**src/rtl/bms_pkg.sv**
```systemverilog
// ----------------------------------------------------------------------------
// bms_pkg: shared constants, FSM encoding and frame helpers for the UART reporter
// Rev 1.0
// ----------------------------------------------------------------------------
`default_nettype none

package bms_pkg;

  localparam logic [7:0] HDR0        = 8'hA5;
  localparam logic [7:0] HDR1        = 8'h5A;
  localparam int         FRAME_BYTES = 13;

  typedef enum logic [1:0] {
    IDLE  = 2'd0,
    START = 2'd1,
    DATA  = 2'd2,
    STOP  = 2'd3
  } tx_state_t;

  // Two's complement of the byte sum, so payload plus checksum sums to zero.
  function automatic logic [7:0] frame_checksum(input logic [79:0] snap);
    logic [7:0] sum;
    sum = 8'h00;
    for (int i = 0; i < 10; i++) begin
      sum = sum + snap[8*i +: 8];
    end
    return ~sum + 8'd1;
  endfunction

  // Frame byte idx (2..11) taken from the snapshot, MSB-first per register.
  function automatic logic [7:0] snap_byte(input logic [79:0] snap, input logic [3:0] idx);
    logic [79:0] shifted;
    shifted = snap << (8 * (idx - 4'd2));
    return shifted[79:72];
  endfunction

endpackage

`default_nettype wire

```
**src/rtl/uart_tx_byte.sv**
```systemverilog
// ----------------------------------------------------------------------------
// uart_tx_byte: 8N1 byte serializer with valid/ready handshake
// Rev 1.0
// ----------------------------------------------------------------------------
`default_nettype none

module uart_tx_byte
  import bms_pkg::*;
#(
  parameter int CLKS_PER_BIT = 868
) (
  input  logic       clk,
  input  logic       rst,
  input  logic       valid,
  input  logic [7:0] data,
  output logic       ready,
  output logic       tx
);

  localparam int              CW   = (CLKS_PER_BIT > 1) ? $clog2(CLKS_PER_BIT) : 1;
  localparam logic [CW-1:0]   LAST = CW'(CLKS_PER_BIT - 1);

  tx_state_t     state, state_n;
  logic [CW-1:0] baud_cnt, baud_cnt_n;
  logic [2:0]    bit_idx, bit_idx_n;
  logic [7:0]    shreg, shreg_n;
  logic          tx_q, tx_n;
  logic          baud_end;

  assign baud_end = (baud_cnt == LAST);
  // Ready in the final stop-bit cycle lets the next byte start with no idle gap.
  assign ready    = (state == IDLE) || ((state == STOP) && baud_end);
  assign tx       = tx_q;

  always_ff @(posedge clk) begin
    if (rst) begin
      state    <= IDLE;
      baud_cnt <= '0;
      bit_idx  <= 3'd0;
      shreg    <= 8'h00;
      tx_q     <= 1'b1;
    end else begin
      state    <= state_n;
      baud_cnt <= baud_cnt_n;
      bit_idx  <= bit_idx_n;
      shreg    <= shreg_n;
      tx_q     <= tx_n;
    end
  end

  always_comb begin
    state_n    = state;
    baud_cnt_n = baud_cnt;
    bit_idx_n  = bit_idx;
    shreg_n    = shreg;
    tx_n       = tx_q;
    case (state)
      IDLE: begin
        tx_n = 1'b1;
        if (valid) begin
          state_n    = START;
          baud_cnt_n = '0;
          shreg_n    = data;
          tx_n       = 1'b0;
        end
      end
      START: begin
        if (baud_end) begin
          state_n    = DATA;
          baud_cnt_n = '0;
          bit_idx_n  = 3'd0;
          tx_n       = shreg[0];
          shreg_n    = {1'b0, shreg[7:1]};
        end else begin
          baud_cnt_n = baud_cnt + 1'b1;
        end
      end
      DATA: begin
        if (baud_end) begin
          baud_cnt_n = '0;
          if (bit_idx == 3'd7) begin
            state_n = STOP;
            tx_n    = 1'b1;
          end else begin
            bit_idx_n = bit_idx + 3'd1;
            tx_n      = shreg[0];
            shreg_n   = {1'b0, shreg[7:1]};
          end
        end else begin
          baud_cnt_n = baud_cnt + 1'b1;
        end
      end
      STOP: begin
        if (baud_end) begin
          baud_cnt_n = '0;
          if (valid) begin
            state_n = START;
            shreg_n = data;
            tx_n    = 1'b0;
          end else begin
            state_n = IDLE;
            tx_n    = 1'b1;
          end
        end else begin
          baud_cnt_n = baud_cnt + 1'b1;
        end
      end
      default: begin
        state_n = IDLE;
        tx_n    = 1'b1;
      end
    endcase
  end

endmodule

`default_nettype wire

```
**src/rtl/bms_uart_reporter.sv**
```systemverilog
// ----------------------------------------------------------------------------
// bms_uart_reporter: snapshots MAX17263 results and sends a 13-byte UART frame
// Rev 1.0
// ----------------------------------------------------------------------------
`default_nettype none

module bms_uart_reporter
  import bms_pkg::*;
#(
  parameter int SYS_CLOCK = 100_000_000,
  parameter int BAUD      = 115_200
) (
  input  logic        clk,
  input  logic        rst,
  input  logic        measure_done,
  input  logic [15:0] fullcap,
  input  logic [15:0] repcap,
  input  logic [15:0] repsoc,
  input  logic [15:0] age,
  input  logic [15:0] thrmtemp,
  output logic        tx,
  output logic        busy,
  output logic        frame_drop
);

  localparam int         CLKS_PER_BIT = SYS_CLOCK / BAUD;
  localparam logic [3:0] LAST_BYTE    = 4'(FRAME_BYTES - 1);

  logic        done_d;
  logic        rise;
  logic        active;
  logic        drop_q;
  logic [3:0]  byte_idx;
  logic [3:0]  next_idx;
  logic [79:0] snap;
  logic [7:0]  csum;
  logic [7:0]  next_byte;
  logic        ser_valid;
  logic        ser_ready;

  assign rise       = measure_done & ~done_d;
  assign next_idx   = byte_idx + 4'd1;
  assign csum       = frame_checksum(snap);
  assign busy       = active;
  assign frame_drop = drop_q;

  // Byte 0 is launched in the accepting cycle, before the snapshot register loads.
  always_comb begin
    next_byte = HDR0;
    ser_valid = 1'b0;
    if (!active) begin
      next_byte = HDR0;
      ser_valid = rise;
    end else begin
      ser_valid = (byte_idx != LAST_BYTE);
      case (next_idx)
        4'd1:    next_byte = HDR1;
        4'd12:   next_byte = csum;
        default: next_byte = snap_byte(snap, next_idx);
      endcase
    end
  end

  always_ff @(posedge clk) begin
    if (rst) begin
      done_d   <= 1'b1;
      active   <= 1'b0;
      drop_q   <= 1'b0;
      byte_idx <= 4'd0;
      snap     <= 80'd0;
    end else begin
      done_d <= measure_done;
      drop_q <= rise & active;
      if (!active) begin
        if (rise) begin
          active   <= 1'b1;
          byte_idx <= 4'd0;
          snap     <= {fullcap, repcap, repsoc, age, thrmtemp};
        end
      end else if (ser_ready) begin
        // While active, ready only fires in a byte's final stop-bit cycle.
        if (byte_idx == LAST_BYTE) begin
          active <= 1'b0;
        end else begin
          byte_idx <= next_idx;
        end
      end
    end
  end

  uart_tx_byte #(
    .CLKS_PER_BIT (CLKS_PER_BIT)
  ) u_tx (
    .clk   (clk),
    .rst   (rst),
    .valid (ser_valid),
    .data  (next_byte),
    .ready (ser_ready),
    .tx    (tx)
  );

endmodule

`default_nettype wire
```
**config.mk**
```make
export PLATFORM = ihp-sg13g2
export DESIGN_NAME = bms_uart_reporter
export DESIGN_NICKNAME = d
export VERILOG_FILES = /design/src/rtl/bms_pkg.sv /design/src/rtl/uart_tx_byte.sv /design/src/rtl/bms_uart_reporter.sv
export SDC_FILE = /design/constraint.sdc
export NUM_CORES = 1
export LEC_CHECK = 0
export BUFFER_PORTS_ARGS = -buffer_cell sg13g2_buf_1
export CAP_MARGIN = 20
export CORE_ASPECT_RATIO = 0.6
export CORE_UTILIZATION = 35
export CTS_CLUSTER_DIAMETER = 60
export CTS_CLUSTER_SIZE = 5
export DETAILED_ROUTE_END_ITERATION = 8
export PLACE_DENSITY_LB_ADDON = 0.1
export SLEW_MARGIN = 20
export SYNTH_ARGS = -nofsm -noshare
export SYNTH_HDL_FRONTEND = slang
export SYNTH_HIERARCHICAL = 1
export SYNTH_SLANG_ARGS = --single-unit
```
**constraint.sdc**
```tcl
create_clock -name clk -period 3.51 [get_ports clk]
set_input_delay 0.5265 -clock clk [delete_from_list [all_inputs] [get_ports clk]]
set_output_delay 0.5265 -clock clk [all_outputs]
set_load 0.02 [all_outputs]
```
==> metrics.csv, run 1 <==
stage,metric,value,unit
finish,Antenna Cells,0,
global_routing,antenna violations before repair,0,
finish,FF+latch area,5440,um^2
logic_synthesis,YS warnings,4,
critical_path,startpoint class of the critical path,register,
finish,share of cells above drive strength 1,2.01,%
status,violated checks,max-fanout violations,
global_routing,largest net degree at the start of global routing,17,
die,Starting Density,35.4,%
power_and_ir_drop,overall power,3490,uW
critical_path,CP arrival,3.44,ns
power_and_ir_drop,LEAKAGE,1.72,uW
place,GP Congestion,0.497,
sta,period utilization,92.6,%
place,I/O Buffers,85,
die,tap cells,0,
global_routing,first-pass GRT wire length,53800,um
critical_path,Worst setup startpoint,snap[18],
critical_path,WS Path Type,reg -> reg,
worst_hold_path,hold wc startpoint,snap[78],
sta,fmax,0.308,GHz
global_routing,Total GRT Usage,7.41,%
finish,area of the multi-input gates,9360,um^2
finish,nets,1428,
sta,worst rel slew slack,83.8,%
die,# IOs,86,
cts,Clk Tree Root Cell,buf_8,
finish,Area Overhead vs Synth,12.4,%
routing,vias per inst,5.91,
place,placed cell areas,16800,um^2
cts,CTS HTree Levels,4,
power_and_ir_drop,Clk pwr share,30.6,%
critical_path,critical-path maximum fanout,5,
die,Die X,309,um
global_routing,vias in the first global route,8532,
sta,max-slew violation count,0,
power_and_ir_drop,sequential share of power,51.8,%
power_and_ir_drop,VDD IR max,3.66,mV
routing,post-DR wirelength/cell,25.5,um
worst_hold_path,hold depth,2,
cts,cts repair resizes,0,
critical_path,worst reg2reg path depth,21,
sta,max-fanout violation count,1,
finish,post-layout util,39.8,%
logic_synthesis,Seq cells post-synth,111,
routing,Via Count,7941,
job,MaxCap Viol Count,0,
sta,Worst Max-Slew Pin Slew,0.406,ns
sta,final hold vios,0,
power_and_ir_drop,internal power,2700,uW
sta,Period minus WS final,3.25,ns
place,HPWL after DPL,27900,um
status,status,"finished, violations left",
cts,clk sinks,111,
die,Die Footprint,61400,um^2
cts,Clock Path Buffers,2,
routing,drt drc,0,
power_and_ir_drop,power per standard cell area,197,nW/um^2
worst_hold_path,Hold/Removal Path Class,reg -> reg,
logic_synthesis,synthesized cell area,15700,um^2
routing,DRT Wirelength,34300,um
worst_hold_path,worst hold path endpoint,snap[78],
critical_path,CP required,3.70,ns
critical_path,r2r setup slk,0.26,ns
finish,design area,17700,um^2
cts,CTS tree,built,
routing,ANT nets after route,0,
logic_synthesis,Cell variety after synth,36,
logic_synthesis,average cell area after synthesis,13.8,um^2
power_and_ir_drop,logic gate share of total power,17.6,%
critical_path,crit end category,register,
die,row count,43,
logic_synthesis,sequential area share after synthesis,34.6,%
cts,cts bufs inserted,17,
cts,later-pin clock latency in the skew report,0.31,ns
critical_path,FF-to-FF Start,snap[18],
power_and_ir_drop,switching fraction of total power,22.5,%
critical_path,FF-to-FF End,u_tx/shreg[7],
die,Die H,199,um
cts,clk slew on worst S/H paths,0.03,ns
routing,Iter 0 DRT Violations,303,
routing,drt first pass iters,4,
place,Setup WS pre-CTS,0.190,ns
sta,PnR worst setup slack,0.258,ns
finish,# fillers,2893,
power_and_ir_drop,switching power,784,uW
logic_synthesis,Syn Inst Count,1141,
sta,Min Hold Slack,0.303,ns
sta,Setup-failing EPs final,0,
sta,skew final,0.00510,ns
global_routing,grt total ovfl,0,
die,core area,44400,um^2
power groups by stage:
stage | Sequential [uW] | Clock, uW | Combinational (uW)
finish | 1810 | 1070 | 612
global route | 1810 | 1150 | 683
CTS | 1810 | 1100 | 599
detailed placement | 1820 | 0 | 596
global placement | 1820 | 0 | 596
floorplan | 1800 | 0 | 475
Yosys cell counts:
library cell / instances / area [um^2]
a21o_1: 31 / 394
or2_1: 23 / 209
a21oi_1: 136 / 1230
dfrbpq_1: 111 / 5440
nor2b_1: 21 / 191
nor3_1: 17 / 154
nand3_1: 29 / 263
a221oi_1: 19 / 276
a21oi_2: 1 / 14.5
or4_1: 2 / 29.0
mux4_1: 8 / 305
nor2_2: 2 / 21.8
nand2b_1: 15 / 136
nor2b_2: 2 / 25.4
buf_1: 68 / 494
nor2_1: 69 / 501
and2_1: 9 / 81.6
tiehi: 2 / 14.5
buf_8: 5 / 118
buf_2: 7 / 63.5
and4_1: 11 / 160
inv_1: 20 / 109
or3_1: 6 / 76.2
buf_4: 8 / 116
o21ai_1: 83 / 753
xnor2_1: 91 / 1320
and3_1: 4 / 50.8
and3_2: 1 / 12.7
nand3b_1: 4 / 50.8
nand4_1: 19 / 207
a22oi_1: 30 / 325
nand2_1: 229 / 1660
nor4_2: 2 / 43.5
xor2_1: 27 / 392
nor4_1: 7 / 76.2
mux2_1: 22 / 399
timing repair:
action / in CTS / in global routing
endpoints found under the setup margin: 0 / 2
setup buffers: 0 / 14
hold buffers: 0 / 0
worst max-delay path: stages (launching register included):
cell	delay, ns
dfrbpq_1	0.24
xnor2_1	0.12
xnor2_1	0.21
xor2_1	0.22
xnor2_1	0.22
buf_1	0.14
buf_1	0.08
xnor2_1	0.09
o21ai_1	0.13
xor2_1	0.18
xor2_1	0.26
xnor2_1	0.19
and2_1	0.18
nand3_1	0.14
buf_4	0.12
buf_1	0.08
or3_1	0.15
nand4_1	0.05
or4_1	0.08
inv_1	0.03
nor3_1	0.11
mux2_1	0.11
registers in the layout, indices dropped and copies added (netlist names):
register and flops:
busy 1, byte_idx 4, done_d 1, frame_drop 1, snap 80, u_tx/baud_cnt 10, u_tx/bit_idx 3, u_tx/shreg 8
u_tx/state 2, u_tx/tx 1
kinds of logic (layout without fill, tap and decap cells):
| logic type | count (synthesis) | after routing | synth area share, % |
|---|---|---|---|
| AOI/OAI and AO/OA | 300 | 300 | 19.1 |
| xor gates and xnor gates | 118 | 118 | 10.9 |
| buffers and inverters | 108 | 202 | 5.73 |
| DFF | 111 | 111 | 34.6 |
| muxes | 30 | 30 | 4.48 |
| other | 2 | 111 | 0.0924 |
| and+or+nand+nor | 472 | 472 | 25.1 |
cell type report:
class,count,share of cell area [%]
Multi-Input combinational cell,920,53.0
Sequential cell,111,30.8
Timing Repair Buffer,164,6.79
Tie cell,111,4.56
Clock buffer,17,4.24
Inverter,20,0.616
Clock inverter,1,0.0308
layout by cell type, fill, tap and decap left out, types with 8 or more instances in the layout:
master,n
mux4_1,8
nor2b_1,21
o21ai_1,83
buf_16,16
a221oi_1,19
nor2_1,69
buf_1,162
nor3_1,17
nand2b_1,15
dfrbpq_1,111
tiehi,111
mux2_1,22
nand4_1,19
nand3_1,29
or2_1,23
nand2_1,229
xor2_1,27
xnor2_1,91
inv_1,21
a22oi_1,30
a21o_1,31
a21oi_1,136
and4_1,11
and2_1,9
metrics by stage:
step / setup TNS [ns] / cells
2_1_floorplan: 0 / 1250
3_3_place_gp: 0 / 1312
3_5_place_dp: 0 / 1312
4_1_cts: 0 / 1330
5_1_grt: -0.0347 / 1344
6_report: 0 / 1344
worst max-delay path by stage:
stage	cells after the start	to	slack [ns]
5_1_grt	20	u_tx/shreg[7]	-0.03
3_5_place_dp	18	u_tx/shreg[7]	0.19
3_3_place_gp	18	u_tx/shreg[7]	0.32
2_1_floorplan	21	u_tx/shreg[7]	0.70
4_1_cts	18	u_tx/shreg[7]	0.18
6_report	21	u_tx/shreg[7]	0.26
per-layer routing:
metal	GRT usage, %	vias to the layer above	routed length (um)
Metal2	15.6	3580	16600
Metal4	0	4	327
Metal1	-	4307	-
Metal5	0	-	19
Metal3	14.1	50	17300
(Power assumes the default switching activity.)
==> run 2, diff against run 1 <==
--- a/config.mk
+++ b/config.mk
@@ -8,7 +8,7 @@
 export BUFFER_PORTS_ARGS = -buffer_cell sg13g2_buf_1
 export CAP_MARGIN = 20
 export CORE_ASPECT_RATIO = 0.6
-export CORE_UTILIZATION = 35
+export CORE_UTILIZATION = 50
 export CTS_CLUSTER_DIAMETER = 60
 export CTS_CLUSTER_SIZE = 5
 export DETAILED_ROUTE_END_ITERATION = 8
==> run 2 against run 1 <==
The run still ends with max-fanout violations unresolved. First-iteration DRC count up 52%. Clock skew up 0.0077 ns. Die area down 26%. Power down 0.46%. Sequential cell count unchanged. Design area down 0.54%. Critical endpoint unchanged.
==> metrics.csv, run 2 (synthesis gave the netlist of run 1 again) <==
stage,metric,value,unit,change
finish,biggest regs,"snap x80, u_tx/baud_cnt x10, u_tx/shreg x8",,unchanged
finish,Top reg by flops,snap,,unchanged
finish,post-layout util,58.1,%,was 39.8%
place,HPWL after DPL,26000,um,was 27900 um
critical_path,worst reg2reg path depth,18,,was 21
cts,CTS tree,built,,unchanged
routing,Iter 0 DRT Violations,462,,was 303
die,Starting Density,52.0,%,was 35.4%
worst_hold_path,hold depth,2,,unchanged
sta,Worst Max-Slew Pin Slew,0.421,ns,was 0.406 ns
die,core area,30200,um^2,was 44400 um^2
routing,drt drc,0,,unchanged
die,Die H,172,um,was 199 um
power_and_ir_drop,VDD IR max,4.58,mV,was 3.66 mV
cts,clk slew on worst S/H paths,0.03,ns,about the same
finish,Area Overhead vs Synth,11.8,%,was 12.4%
status,violated checks,max-fanout violations,,unchanged
global_routing,antenna violations before repair,0,,unchanged
die,Die X,264,um,was 309 um
status,status,"finished, violations left",,unchanged
finish,nets,1416,,was 1428
global_routing,Total GRT Usage,9.37,%,was 7.41%
place,GP Congestion,0.512,,was 0.497
routing,Via Count,8017,,was 7941
finish,max FFs per register,80,,unchanged
finish,Antenna Cells,0,,unchanged
finish,"most common cell after layout, fill and taps aside",nand2_1,,unchanged
sta,period utilization,94.1,%,was 92.6%
global_routing,vias in the first global route,8131,,was 8532
cts,Clk Tree Root Cell,buf_8,,unchanged
cts,CTS HTree Levels,4,,unchanged
cts,later-pin clock latency in the skew report,0.31,ns,about the same
critical_path,startpoint class of the critical path,register,,unchanged
worst_hold_path,Hold/Removal Path Class,reg -> reg,,unchanged
finish,most frequent cells in the layout,"229 x nand2_1, 152 x buf_1, 136 x a21oi_1",,"was 229 x nand2_1, 162 x buf_1, 136 x a21oi_1"
sta,Setup-failing EPs final,0,,unchanged
sta,fmax,0.303,GHz,was 0.308 GHz
global_routing,grt total ovfl,0,,unchanged
power_and_ir_drop,LEAKAGE,0.853,uW,was 1.72 uW
global_routing,largest net degree at the start of global routing,17,,unchanged
critical_path,WS Path Type,reg -> reg,,unchanged
cts,cts bufs inserted,17,,unchanged
sta,max-slew violation count,0,,unchanged
routing,ANT nets after route,0,,unchanged
sta,TNS Setup,0,ns,unchanged
finish,design area,17600,um^2,was 17700 um^2
die,# IOs,86,,unchanged
finish,area of the multi-input gates,9360,um^2,unchanged
cts,Clock Path Buffers,2,,unchanged
critical_path,critical-path maximum fanout,6,,was 5
job,MaxCap Viol Count,0,,unchanged
cts,cts repair resizes,0,,unchanged
routing,vias per inst,6.02,,was 5.91
routing,post-DR wirelength/cell,24.0,um,was 25.5 um
critical_path,CP required,3.69,ns,was 3.70 ns
power_and_ir_drop,power per standard cell area,198,nW/um^2,was 197 nW/um^2
cts,clk sinks,111,,unchanged
die,row count,35,,was 43
routing,drt first pass iters,4,,unchanged
finish,share of cells above drive strength 1,1.88,%,was 2.01%
sta,RSZ-0062 raised after global routing,false,,
place,placed cell areas,16800,um^2,unchanged
sta,worst rel slew slack,83.2,%,was 83.8%
critical_path,crit end category,register,,unchanged
die,tap cells,0,,unchanged
sta,skew final,0.0128,ns,was 0.00510 ns
sta,final hold vios,0,,unchanged
die,Die Footprint,45500,um^2,was 61400 um^2
sta,Period minus WS final,3.30,ns,was 3.25 ns
finish,FF+latch area,5440,um^2,unchanged
sta,max-fanout violation count,1,,unchanged
critical_path,CP arrival,3.49,ns,was 3.44 ns
global_routing,first-pass GRT wire length,50600,um,was 53800 um
routing,DRT Wirelength,31900,um,was 34300 um
place,I/O Buffers,85,,unchanged
finish,# fillers,1734,,was 2893
==> run 2: changes by cell type in the layout (fill, tap and decap cells not counted), sizes merged <==
cell  delta
buf     -12
==> run 2: per-stage QoR <==
stage / setup WS, ns / cells / total power, uW / hold slack, ns
floorplan: 0.702 / 1250 / 2280 / 0.278
global placement: 0.417 / 1312 / 2400 / 0.295
detailed placement: 0.245 / 1312 / 2410 / 0.310
CTS: 0.229 / 1330 / 3490 / 0.319
global route: 0.000390 / 1332 / 3610 / 0.336
finish: 0.208 / 1332 / 3470 / 0.316
==> run 2: power breakdown <==
part	total, uW	internal [uW]	switching (uW)
Combinational	595	241	354
Sequential	1810	1770	37.0
Clock	1070	684	386
==> run 2: worst paths after layout <==
check,start,endpoint,slack (ns)
setup / recovery,snap[10],u_tx/shreg[7],0.21
hold / removal,snap[78],snap[78],0.32
setup reg to reg,snap[10],u_tx/shreg[7],0.21
hold reg to reg,snap[78],snap[78],0.32
==> run 2: worst max-delay path: stages (launching register included) <==
cell and delay (ns):
dfrbpq_1 0.23, xnor2_1 0.12, xnor2_1 0.24, xor2_1 0.22, xnor2_1 0.24, nor4_1 0.12, nor4_2 0.26, xnor2_1 0.13
o21ai_1 0.14, and3_1 0.22, xnor2_1 0.16, and2_1 0.18, nand3_1 0.24, a221oi_1 0.21, nand4_1 0.12, or4_1 0.17
inv_1 0.04, nor3_1 0.04, mux2_1 0.12
==> run 2: per-layer routing <==
layer   vias to the layer above  global-route usage [%]  wire, um
Metal1                     4278                       -         -
Metal2                     3613                    21.6     16100
Metal3                      117                    16.4     15200
Metal4                        9                 0.00978       536
Metal5                        -                       0        41
==> run 2: cell type report <==
class                   count  area share [%]
repair buffers            152            6.28
multi-input cells         920            53.3
flip-flops and latches    111            30.9
tie cells                 111            4.58
inverters                  20           0.619
clock buffers              17            4.26
clock inverters             1          0.0310
==> run 2: what timing repair did <==
| action | 4_1_cts | 5_1_grt |
|---|---|---|
| hold buffers | 0 | 0 |
| setup buffers | 0 | 2 |
| endpoints found under the setup margin | 0 | 1 |
==> run 3, diff against run 2 <==
--- a/config.mk
+++ b/config.mk
@@ -12,7 +12,7 @@
 export CTS_CLUSTER_DIAMETER = 60
 export CTS_CLUSTER_SIZE = 5
 export DETAILED_ROUTE_END_ITERATION = 8
-export PLACE_DENSITY_LB_ADDON = 0.1
+export PLACE_DENSITY = 0.8
 export SLEW_MARGIN = 20
 export SYNTH_ARGS = -nofsm -noshare
 export SYNTH_HDL_FRONTEND = slang
==> run 3 against run 2 <==
The run still ends with max-fanout violations unresolved. Global-route usage about the same. Sequential cell count unchanged. Power decreased by 0.33%. Setup slack got worse by 0.058 ns. Combinational power increased by 3%. Die area unchanged. Wire length increased by 0.75%. First-iteration DRC count increased by 11%. Non-clock buffer count increased by 6. Critical path depth increased by 1.
==> metrics.csv, run 3 (synthesis gave the netlist of run 1 again) <==
stage,metric,value,unit,change
status,status,"finished, violations left",,unchanged
status,violated checks,max-fanout violations,,unchanged
sta,Setup-failing EPs final,0,,unchanged
die,core area,30200,um^2,unchanged
place,I/O Buffers,85,,unchanged
power_and_ir_drop,LEAKAGE,0.861,uW,was 0.853 uW
global_routing,grt total ovfl,0,,unchanged
finish,"most common cell after layout, fill and taps aside",nand2_1,,unchanged
sta,max-fanout violation count,1,,unchanged
critical_path,CP required,3.69,ns,about the same
routing,Iter 0 DRT Violations,511,,was 462
cts,CTS HTree Levels,4,,unchanged
cts,later-pin clock latency in the skew report,0.30,ns,was 0.31 ns
die,# IOs,86,,unchanged
finish,biggest regs,"snap x80, u_tx/baud_cnt x10, u_tx/shreg x8",,unchanged
finish,design area,17600,um^2,about the same
global_routing,largest net degree at the start of global routing,17,,unchanged
global_routing,vias in the first global route,8378,,was 8131
finish,FF+latch area,5440,um^2,unchanged
global_routing,first-pass GRT wire length,51200,um,was 50600 um
cts,Clock Path Buffers,2,,unchanged
worst_hold_path,hold wc startpoint,snap[78],,unchanged
cts,postcts setup bufs,0,,unchanged
finish,share of cells above drive strength 1,2.02,%,was 1.88%
critical_path,r2r setup slk,0.15,ns,was 0.21 ns
sta,final hold vios,0,,unchanged
routing,DRT Wirelength,32200,um,was 31900 um
cts,clk sinks,111,,unchanged
routing,drt drc,0,,unchanged
routing,post-DR wirelength/cell,24.0,um,about the same
critical_path,WS Path Type,reg -> reg,,unchanged
cts,cts repair resizes,0,,unchanged
cts,Clk Tree Root Cell,buf_8,,unchanged
routing,ANT nets after route,0,,unchanged
power_and_ir_drop,power per standard cell area,196,nW/um^2,was 198 nW/um^2
critical_path,startpoint class of the critical path,register,,unchanged
finish,# fillers,1658,,was 1734
critical_path,FF-to-FF Start,snap[9],,was snap[10]
finish,max FFs per register,80,,unchanged
routing,vias per inst,6.20,,was 6.02
cts,post-cts hold buffer count,0,,unchanged
critical_path,CP arrival,3.54,ns,was 3.49 ns
critical_path,crit end category,register,,unchanged
sta,Worst Max-Slew Pin Slew,0.401,ns,was 0.421 ns
critical_path,worst reg2reg path depth,19,,was 18
finish,Antenna Cells,0,,unchanged
worst_hold_path,Hold/Removal Path Class,reg -> reg,,unchanged
die,Die H,172,um,unchanged
cts,cts bufs inserted,17,,unchanged
place,GP Congestion,0.498,,was 0.512
finish,Top reg by flops,snap,,unchanged
routing,drt first pass iters,4,,unchanged
sta,period utilization,95.7,%,was 94.1%
sta,fmax,0.298,GHz,was 0.303 GHz
job,MaxCap Viol Count,0,,unchanged
die,row count,35,,unchanged
finish,most frequent cells in the layout,"229 x nand2_1, 156 x buf_1, 136 x a21oi_1",,"was 229 x nand2_1, 152 x buf_1, 136 x a21oi_1"
cts,clk slew on worst S/H paths,0.03,ns,about the same
sta,worst rel slew slack,84.0,%,was 83.2%
critical_path,critical-path maximum fanout,5,,was 6
critical_path,Worst setup startpoint,snap[9],,was snap[10]
global_routing,antenna violations before repair,0,,unchanged
worst_hold_path,hold depth,2,,unchanged
critical_path,FF-to-FF End,u_tx/shreg[6],,was u_tx/shreg[7]
global_routing,Total GRT Usage,9.38,%,was 9.37%
sta,max-slew violation count,0,,unchanged
die,tap cells,0,,unchanged
finish,post-layout util,58.3,%,was 58.1%
place,HPWL after DPL,26000,um,about the same
finish,nets,1422,,was 1416
finish,Area Overhead vs Synth,12.2,%,was 11.8%
finish,area of the multi-input gates,9360,um^2,unchanged
sta,TNS Setup,0,ns,unchanged
sta,skew final,0.00670,ns,was 0.0128 ns
worst_hold_path,worst hold path endpoint,snap[78],,unchanged
routing,Via Count,8302,,was 8017
die,Die Footprint,45500,um^2,unchanged
cts,CTS tree,built,,unchanged
die,Die X,264,um,unchanged
place,placed cell areas,16800,um^2,about the same
sta,Period minus WS final,3.36,ns,was 3.30 ns
die,Starting Density,52.0,%,unchanged
power_and_ir_drop,VDD IR max,3.27,mV,was 4.58 mV
==> run 3: changes by cell type in the layout (fill, tap and decap cells not counted) <==
cell	before	now
buf_2	0	1
buf_1	152	156
buf_4	0	1
==> run 3: report_power, final <==
part | total, uW | internal (uW) | switching, uW
Clock | 1050 | 683 | 361
Sequential | 1810 | 1770 | 35.4
Combinational | 610 | 246 | 364
Total | 3460 | 2700 | 761
==> run 3: how the worst max path moves through the flow <==
| stage | to | slack, ns | cells past startpoint |
|---|---|---|---|
| floorplan | u_tx/shreg[7] | 0.70 | 21 |
| global placement | u_tx/shreg[7] | 0.44 | 18 |
| detailed placement | u_tx/shreg[7] | 0.28 | 18 |
| CTS | u_tx/shreg[6] | 0.25 | 18 |
| global route | u_tx/shreg[6] | -0.02 | 19 |
| finish | u_tx/shreg[6] | 0.15 | 19 |
==> run 3: final cells by class <==
type / count / share of cell area, %
clock buffers: 17 / 4.25
clock inverters: 1 / 0.0309
inverters: 20 / 0.618
multi-input cells: 920 / 53.1
flip-flops and latches: 111 / 30.8
tie cells: 111 / 4.57
repair buffers: 158 / 6.56
==> run 3: through the flow <==
step | worst slack, ns | total power [uW] | hold WS (ns) | instances
after floorplan | 0.702 | 2280 | 0.278 | 1250
after global placement | 0.441 | 2390 | 0.291 | 1314
after detailed placement | 0.281 | 2410 | 0.299 | 1314
after CTS | 0.248 | 3460 | 0.307 | 1332
after global routing | -0.0243 | 3580 | 0.330 | 1338
final | 0.149 | 3460 | 0.307 | 1338
==> run 3: worst max-delay path, stage by stage, from the launching register on <==
cell,delay (ns)
dfrbpq_1,0.23
xnor2_1,0.13
xnor2_1,0.20
o21ai_1,0.20
nand4_1,0.29
and4_1,0.18
nor4_2,0.22
xnor2_1,0.14
o21ai_1,0.16
nand3_1,0.24
a221oi_1,0.25
nand2b_1,0.13
nand3_1,0.13
buf_4,0.12
xor2_1,0.12
xnor2_1,0.11
o21ai_1,0.11
nand2_1,0.07
a21oi_1,0.10
mux2_1,0.11
==> run 3: layer usage <==
| layer | global-route usage (%) | wire [um] |
|---|---|---|
| Metal2 | 22.8 | 16300 |
| Metal3 | 15.4 | 14300 |
| Metal4 | 0.157 | 1460 |
| Metal5 | 0 | 139 |
